<file path="src/rtl/axi4_rch_responder.sv">
`default_nettype none
// ============================================================================
// Module   : axi4_rch_responder
// Purpose  : AXI4 read-data channel merger. Forwards downstream R beats and
//            injects SLVERR bursts for queued dropped read transactions.
// Revision : 1.0 - initial release
// ============================================================================
module axi4_rch_responder #(
  parameter int C_AXI_ID_WIDTH   = 4,
  parameter int C_AXI_USER_WIDTH = 4,
  parameter int C_AXI_DATA_WIDTH = 64,
  parameter int DROP_FIFO_DEPTH  = 4
) (
  input  logic                        axi4_aclk,
  input  logic                        axi4_arstn,

  input  logic                        drop_valid,
  output logic                        drop_ready,
  input  logic [C_AXI_ID_WIDTH-1:0]   drop_id,
  input  logic [7:0]                  drop_len,
  input  logic [C_AXI_USER_WIDTH-1:0] drop_user,

  input  logic [C_AXI_ID_WIDTH-1:0]   m_axi4_rid,
  input  logic [C_AXI_DATA_WIDTH-1:0] m_axi4_rdata,
  input  logic [1:0]                  m_axi4_rresp,
  input  logic                        m_axi4_rlast,
  input  logic [C_AXI_USER_WIDTH-1:0] m_axi4_ruser,
  input  logic                        m_axi4_rvalid,
  output logic                        m_axi4_rready,

  output logic [C_AXI_ID_WIDTH-1:0]   s_axi4_rid,
  output logic [C_AXI_DATA_WIDTH-1:0] s_axi4_rdata,
  output logic [1:0]                  s_axi4_rresp,
  output logic                        s_axi4_rlast,
  output logic [C_AXI_USER_WIDTH-1:0] s_axi4_ruser,
  output logic                        s_axi4_rvalid,
  input  logic                        s_axi4_rready
);

  localparam int       c_PTR_W  = $clog2(DROP_FIFO_DEPTH);
  localparam logic [1:0] c_SLVERR = 2'b10;

  typedef enum logic [1:0] {
    ST_IDLE      = 2'd0,
    ST_FWD_BURST = 2'd1,
    ST_ERR       = 2'd2
  } state_t;

  state_t r_state;
  state_t w_state_nxt;

  // Drop queue storage; pointers carry one extra wrap bit to separate full from empty
  logic [C_AXI_ID_WIDTH-1:0]   r_fifo_id   [DROP_FIFO_DEPTH];
  logic [7:0]                  r_fifo_len  [DROP_FIFO_DEPTH];
  logic [C_AXI_USER_WIDTH-1:0] r_fifo_user [DROP_FIFO_DEPTH];
  logic [c_PTR_W:0]            r_wptr;
  logic [c_PTR_W:0]            r_rptr;

  logic [7:0]                  r_beat_cnt;
  logic [7:0]                  w_beat_cnt_nxt;

  logic                        w_full;
  logic                        w_empty;
  logic                        w_push;
  logic                        w_pop;
  logic [c_PTR_W-1:0]          w_wr_idx;
  logic [c_PTR_W-1:0]          w_rd_idx;
  logic [C_AXI_ID_WIDTH-1:0]   w_head_id;
  logic [7:0]                  w_head_len;
  logic [C_AXI_USER_WIDTH-1:0] w_head_user;
  logic                        w_err_last;

  assign w_wr_idx = r_wptr[c_PTR_W-1:0];
  assign w_rd_idx = r_rptr[c_PTR_W-1:0];
  assign w_empty  = (r_wptr == r_rptr);
  assign w_full   = (r_wptr[c_PTR_W] != r_rptr[c_PTR_W]) &&
                    (r_wptr[c_PTR_W-1:0] == r_rptr[c_PTR_W-1:0]);

  // Full is judged on the pre-pop occupancy so a pop never frees a slot in the same cycle
  assign drop_ready = ~w_full;
  assign w_push     = drop_valid & ~w_full;

  assign w_head_id   = r_fifo_id[w_rd_idx];
  assign w_head_len  = r_fifo_len[w_rd_idx];
  assign w_head_user = r_fifo_user[w_rd_idx];
  assign w_err_last  = (r_beat_cnt == w_head_len);

  always_ff @(posedge axi4_aclk) begin
    if (w_push) begin
      r_fifo_id[w_wr_idx]   <= drop_id;
      r_fifo_len[w_wr_idx]  <= drop_len;
      r_fifo_user[w_wr_idx] <= drop_user;
    end
  end

  always_ff @(posedge axi4_aclk or negedge axi4_arstn) begin
    if (!axi4_arstn) begin
      r_wptr <= '0;
      r_rptr <= '0;
    end else begin
      if (w_push) r_wptr <= r_wptr + 1'b1;
      if (w_pop)  r_rptr <= r_rptr + 1'b1;
    end
  end

  always_ff @(posedge axi4_aclk or negedge axi4_arstn) begin
    if (!axi4_arstn) begin
      r_state    <= ST_IDLE;
      r_beat_cnt <= 8'd0;
    end else begin
      r_state    <= w_state_nxt;
      r_beat_cnt <= w_beat_cnt_nxt;
    end
  end

  always_comb begin
    w_state_nxt    = r_state;
    w_beat_cnt_nxt = r_beat_cnt;
    w_pop          = 1'b0;
    s_axi4_rid     = m_axi4_rid;
    s_axi4_rdata   = m_axi4_rdata;
    s_axi4_rresp   = m_axi4_rresp;
    s_axi4_rlast   = m_axi4_rlast;
    s_axi4_ruser   = m_axi4_ruser;
    s_axi4_rvalid  = m_axi4_rvalid;
    m_axi4_rready  = s_axi4_rready;

    case (r_state)
      ST_IDLE: begin
        // A pending drop costs one bubble cycle before its error burst starts
        if (!w_empty) begin
          s_axi4_rvalid = 1'b0;
          m_axi4_rready = 1'b0;
          w_state_nxt   = ST_ERR;
        end else if (m_axi4_rvalid && s_axi4_rready && !m_axi4_rlast) begin
          w_state_nxt   = ST_FWD_BURST;
        end
      end

      ST_FWD_BURST: begin
        if (m_axi4_rvalid && s_axi4_rready && m_axi4_rlast) begin
          w_state_nxt = ST_IDLE;
        end
      end

      ST_ERR: begin
        s_axi4_rvalid = 1'b1;
        s_axi4_rid    = w_head_id;
        s_axi4_rdata  = '0;
        s_axi4_rresp  = c_SLVERR;
        s_axi4_rlast  = w_err_last;
        s_axi4_ruser  = w_head_user;
        m_axi4_rready = 1'b0;
        if (s_axi4_rready) begin
          if (w_err_last) begin
            w_pop          = 1'b1;
            w_beat_cnt_nxt = 8'd0;
            w_state_nxt    = ST_IDLE;
          end else begin
            w_beat_cnt_nxt = r_beat_cnt + 8'd1;
          end
        end
      end

      default: begin
        w_state_nxt = ST_IDLE;
      end
    endcase
  end

endmodule
`default_nettype wire

</file>
<file path="config.mk">
export PLATFORM = ihp-sg13g2
export DESIGN_NAME = axi4_rch_responder
export DESIGN_NICKNAME = d
export VERILOG_FILES = /design/src/rtl/axi4_rch_responder.sv
export SDC_FILE = /design/constraint.sdc
export NUM_CORES = 1
export LEC_CHECK = 0
export BUFFER_PORTS_ARGS = -buffer_cell sg13g2_buf_2
export CAP_MARGIN = 20
export CORE_MARGIN = 18
export CORE_UTILIZATION = 51
export CTS_CLUSTER_DIAMETER = 120
export CTS_CLUSTER_SIZE = 5
export DETAILED_ROUTE_END_ITERATION = 8
export GPL_ROUTABILITY_DRIVEN = 0
export GPL_TIMING_DRIVEN = 1
export PLACE_DENSITY = 0.9
export SYNTH_ARGS = -nofsm -noshare
export SYNTH_HDL_FRONTEND = slang
export SYNTH_SLANG_ARGS = --single-unit
</file>
<file path="constraint.sdc">
create_clock -name axi4_aclk -period 2 [get_ports axi4_aclk]
set_clock_uncertainty 0.05 [all_clocks]
set_input_delay 0.4 -clock axi4_aclk [delete_from_list [all_inputs] [get_ports axi4_aclk]]
set_output_delay 0.4 -clock axi4_aclk [all_outputs]
set_load 0.1 [all_outputs]
</file>
==> run metrics, run 1 <==
Sw Ratio 27.20%; CTS sink cnt 80; Worst path slowest cell mux4_1; synth warn 1; Core ar. 14980 µm²; CP Cell Sequence buf_8 -> mux4_1 -> xor2_1 -> nor4_2 -> and2_2 -> mux2_2 -> buf_16; reg2reg start r_rptr[0]; CTS buffer count 17; CP Launch Point r_rptr[0]; max_slew headroom 82.75%; Die Ht 160.2 µm; top cells by area, synth dfrbpq_1 50%, mux2_1 17%, mux4_1 7.7%; Pre-Repair DR Iteration Count 4; Max Slew Vio Count 0; Post-CTS Hold Buffers 0; R2R setup slack 0.27 ns; Port Buffer Count 173; Comb pwr share 31.6%; Metal3 wire len 8.133 mm; Routed WL 18.94 mm; sequential fraction of the synthesis area 49.82%; GRT Total Usage 9.932%; Netlist cell types 30; worst vdd ir 12.23 mV; Clock power frac 15.3%; largest net degree at the start of global routing 17; H-tree depth 4; CP Capture Point s_axi4_rlast; top-level I/O count 174; sequential share of power 53.0%; DP Wirelength 14.78 mm; Antenna diodes 0; DRC viols 0; crit path DAT 1.58 ns; first-pass GRT wire length 28.30 mm; # Taps 0; grt ovf 0; internal power 4814 µW; Area Overhead vs Synth 35.68%; Worst Hold Depth 2; Fmax 0.4929 GHz; via count 3527; DRT antenna net count 0; Mapped Cells 356; drt first-iter violations 224; outcome finished with violations; top-area cell type share of the netlist area 49.82%; min cycle time layout 2.029 ns; WL Metal2 10.09 mm; period utilization 101.4%; Post-Syn Area 7867 µm²; CTS tree built; Least-Margin Pin Slew 0.4324 ns; Worst-path clk slew 0.03 ns; max-fanout violation count 1; total power 6614 µW; Metal4 WL 714 µm; unrepaired setup endpoints after global routing yes; most frequent cells in the layout 167 x buf_2, 78 x dfrbpq_1, 72 x mux2_1, 65 x nor2b_1, 64 x tiehi; register bit count reported by yosys 80; Die Wd 160.2 µm; type of origin of the critical path register; hold slack final 0.1829 ns; failing checks max-fanout violations, negative setup slack; Initial Util 52.52%; row count 32; initial antenna violation count 0; Req. time, crit path 1.55 ns; vias in the first global route 3710; synthesized area per cell 22.10 µm²; Reg2Reg Depth 8; Clock Latency Late Sink 0.34 ns; final-report setup violation count 1; switching pwr 1799 µW; WL/cell 30.55 µm; largest area contributor in the netlist dfrbpq_1; share of cells above drive strength 1 33.71%; Max Cap Viol 0; critical path capture point type primary output; Fin. Hold Viols 0; Die ar. 25660 µm²; setup TNS -0.02868 ns; Static Leak 0.3732 µW; Setup WS pre-CTS 0.1651 ns; R2R Path End r_fifo_len[1][4]; PD cells 619.6 nW/µm²; vias per inst 5.689; Bufs on Longest Clock Path 2; clk root buf buf_4; Setup WS post-layout -0.02868 ns; Worst path max stage delay 0.24 ns; Hold Path Class input port to register; Setup CP Type register to primary output; Worst Path Max Fanout 5; nets 718; most common cell after layout, fill and taps aside buf_2
[state kept, by name, summed over array words and instances (netlist names)]
signal,cells
r_fifo_id,16
r_wptr,3
r_beat_cnt,8
r_fifo_len,32
r_state,2
r_rptr,3
r_fifo_user,16
[metal layers]
metal	up-vias	part of all wire [%]	global-route usage, %
Metal1	1783	-	-
Metal5	-	0.021	0
Metal2	1641	53	25.83
Metal4	2	3.8	0.6741
Metal3	101	43	14.68
[logic make-up after synthesis]
kind of cell           Yosys count  share of synthesized area, %
AO/OA/AOI/OAI                   19                         2.810
XOR/XNOR                        17                         3.137
buffers and inverters           37                         6.043
flip-flops                      80                         49.82
multiplexers                    89                         24.59
other                            1                       0.09225
AND/OR/NAND/NOR                113                         13.52
[stage by stage]
stage	std cells	utilization [%]	area [µm²]
2_1_floorplan	419	-	8324
3_3_place_gp	600	68.01	10190
3_5_place_dp	600	68.01	10190
4_1_cts	618	71.00	10640
5_1_grt	620	71.26	10670
6_report	620	71.26	10670
[worst max-delay path: cells and delay by family, from the launching register on]
family | cells | cell delay [ns]
xor gates and xnor gates | 1 | 0.12
buffers and inverters | 2 | 0.21
DFF | 1 | 0.21
muxes | 2 | 0.37
and+or+nand+nor | 2 | 0.33
[layout make-up]
type | instances | area, µm²
Tie cell | 64 | 464.5
Fill cell | 606 | 4306
Timing Repair Buffer | 218 | 2399
Inverter | 3 | 16.33
Sequential cell | 80 | 3923
Multi-Input combinational cell | 238 | 3480
Clock buffer | 17 | 391.9
[power groups by stage]
stage / Sequential (µW) / Combinational [µW] / Clock, µW
3_3_place_gp: 3480 / 1970 / 0
6_report: 3510 / 2090 / 1010
4_1_cts: 3500 / 2060 / 1020
2_1_floorplan: 3340 / 1780 / 0
5_1_grt: 3570 / 2210 / 1090
3_5_place_dp: 3510 / 2030 / 0
[worst min-delay path by stage]
stage	startpoint	endpoint	slack, ns
6_report	m_axi4_rlast	r_state[0]	0.18
5_1_grt	axi4_arstn	r_beat_cnt[5]	0.15
4_1_cts	axi4_arstn	r_beat_cnt[5]	0.18
3_5_place_dp	r_rptr[2]	r_rptr[2]	0.23
3_3_place_gp	r_rptr[2]	r_rptr[2]	0.23
2_1_floorplan	r_state[1]	r_state[0]	0.22
[synth_stat cells (all sizes together)]
master	instances
o21ai	2
mux4	16
nand3	5
inv	3
dfrbpq	80
nor3	1
nor2	1
a21o	7
nand3b	2
nor4	2
or3	5
and2	5
xnor2	8
nand2	14
or2	2
a21oi	1
a221oi	2
a22oi	7
nand4	5
and4	1
mux2	73
xor2	9
nor2b	67
nand2b	3
buf	34
tiehi	1
[repair_timing]
item | CTS | global route
setup buffers | 1 | 2
endpoints found under the setup margin | 4 | 38
pin swaps | 1 | 3
gates resized for setup | 12 | 5
endpoints found under the hold margin | 0 | 0
No activity file was read; power rests on OpenSTA's default activity.
==> run 2: changes to the inputs <==
CELL_PAD_IN_SITES_DETAIL_PLACEMENT = 1   (was not set)
CELL_PAD_IN_SITES_GLOBAL_PLACEMENT = 2   (was not set)
CORE_UTILIZATION = 34   (was 51)
PLACE_DENSITY = 0.89   (was 0.9)
==> run 2 against run 1 <==
  * The run still ends with max-fanout violations, negative setup slack unresolved
  * Sequential cell count unchanged
  * Final area grew 1.0%
  * Final cell count fell by 0.65%
  * First-iteration DRC count decreased by 24%
  * Die area increased by 38%
  * Largest cell class unchanged
==> run metrics, run 2 (synthesized netlist as in run 1, its figures left out) <==
outcome finished with violations; failing checks max-fanout violations, negative setup slack; grt ovf 0 (unchanged); top-level I/O count 174 (unchanged); Static Leak 0.7849 µW (+110%); Antenna diodes 0 (unchanged); DRC viols 0 (unchanged); # Taps 0 (unchanged); Post-CTS Hold Buffers 0 (unchanged); DRT antenna net count 0 (unchanged); via count 3339 (-5.3%); DP Wirelength 15.44 mm (+4.5%); Fmax 0.4925 GHz (about the same); Pre-Repair DR Iteration Count 4 (unchanged); Setup CP Type register to primary output; largest net degree at the start of global routing 17 (unchanged); WL Metal2 9.316 mm (-7.7%); Worst Path Max Fanout 4 (-1); drt first-iter violations 171 (-24%); GRT Total Usage 7.061% (-2.9 points); Metal4 WL 163 µm (-77%); most frequent cells in the layout 177 x buf_2, 79 x dfrbpq_1, 72 x mux2_1, 67 x nor2b_1, 64 x tiehi; Req. time, crit path 1.55 ns (about the same); share of cells above drive strength 1 34.09% (+0.38 points); Post-DP Area 9947 µm² (-2.4%); Least-Margin Pin Slew 0.4420 ns (+0.009535 ns); CTS buffer count 17 (unchanged); Routed WL 18.88 mm (-0.35%); Die Ht 188.1 µm (+17%); PD cells 674.0 nW/µm² (+8.8%); vias per inst 5.420 (-4.7%); nets 714 (-0.56%); Port Buffer Count 173 (unchanged); Die ar. 35390 µm² (+38%); worst vdd ir 5.869 mV (-52%); Clock Latency Late Sink 0.30 ns (-0.04 ns); max_slew headroom 82.37% (-0.38 points); register name with the most flops r_fifo_len; Core ar. 22930 µm² (+53%); Largest regs r_fifo_len: 32 flops, r_fifo_id: 16 flops, r_fifo_user: 16 flops; Max Slew Vio Count 0 (unchanged); CP Cell Sequence buf_1 -> mux4_1 -> xor2_1 -> nor4_2 -> and2_2 -> mux2_2 -> buf_16; top cell family by delay on the critical path multiplexers; Worst-path clk slew 0.03 ns (about the same); critical path capture point type primary output; initial antenna violation count 0 (unchanged); Setup WS pre-CTS 0.1423 ns (-0.02283 ns); Max Cap Viol 0 (unchanged); Initial Util 34.30% (-18 points); clk root buf buf_8; min cycle time layout 2.030 ns (+0.001671 ns); type of origin of the critical path register; Worst path slowest cell mux4_1; Setup WS post-layout -0.03035 ns (-0.001671 ns); final-report setup violation count 1 (unchanged); Worst Hold Depth 2 (unchanged); filler instances 1524 (+150%); H-tree depth 4 (unchanged); Metal3 wire len 9.395 mm (+16%); crit path buf inv count 2 (unchanged); setup TNS -0.03035 ns (-0.001671 ns); hold slack final 0.2215 ns (+0.03860 ns); period utilization 101.5% (about the same); Hold EP r_state[0]; design area 10780 µm² (+1.0%); Reg2Reg Depth 7 (-1); reg2reg start r_rptr[0]; most common cell after layout, fill and taps aside buf_2; WL/cell 30.64 µm (+0.29%); row count 40 (+25%); Worst path max stage delay 0.25 ns (about the same); Fin. Hold Viols 0 (unchanged); Die Wd 188.1 µm (+17%); vias in the first global route 3706 (-0.11%); R2R setup slack 0.33 ns (+0.06 ns); CTS tree built; CTS sink cnt 80 (unchanged); crit path DAT 1.58 ns (about the same); hold path startpoint m_axi4_rlast; unrepaired setup endpoints after global routing yes; Area Overhead vs Synth 37.06%; first-pass GRT wire length 27.92 mm (-1.3%); max reg flops 32 (unchanged); CP Launch Point r_rptr[0]; Hold Path Class input port to register; R2R Path End r_fifo_len[1][7]; max-fanout violation count 1 (unchanged); Bufs on Longest Clock Path 2 (unchanged)
-- run 2: how the worst max path moves through the flow --
| stage | end | slack (ns) | cells after the start |
|---|---|---|---|
| after floorplan | s_axi4_rlast | 0.19 | 6 |
| after global placement | s_axi4_rlast | 0.18 | 7 |
| after detailed placement | s_axi4_rlast | 0.14 | 7 |
| after CTS | s_axi4_rlast | -0.05 | 7 |
| after global routing | s_axi4_rlast | -0.12 | 7 |
| final | s_axi4_rlast | -0.03 | 7 |
-- run 2: where the power goes --
part / internal, µW / switching, µW
sequential: 3170 / 327
combinational: 1050 / 1020
clock: 1190 / 508
-- run 2: routing by layer --
metal	track usage, %	part of all wire [%]	up-vias
Metal1	-	-	1777
Metal2	16.53	49	1527
Metal3	12.18	50	35
Metal4	0	0.86	0
Metal5	0	0	-
-- run 2: timing repair --
action	4_1_cts	5_1_grt
pin swaps	3	2
gates resized for setup	4	8
setup endpoints to repair	6	30
setup buffers	1	4
-- run 2: area by class of cell --
| cell class | count | area, µm² | share of cell area, % |
|---|---|---|---|
| flip-flops and latches | 80 | 3921 | 36.36 |
| multi-input cells | 238 | 3473 | 32.21 |
| repair buffers | 214 | 2159 | 20.02 |
| clock buffers | 17 | 749.3 | 6.949 |
| tie cells | 64 | 464.5 | 4.308 |
| inverters | 3 | 16.33 | 0.1514 |
-- run 2: stage by stage --
step                      utilization [%]  total power, µW  std cells
after floorplan                         -             5117        419
final                               47.02             7268        616
after CTS                           46.70             7299        612
after global routing                47.02             7547        616
after detailed placement            43.37             5567        594
after global placement              43.37             5500        594
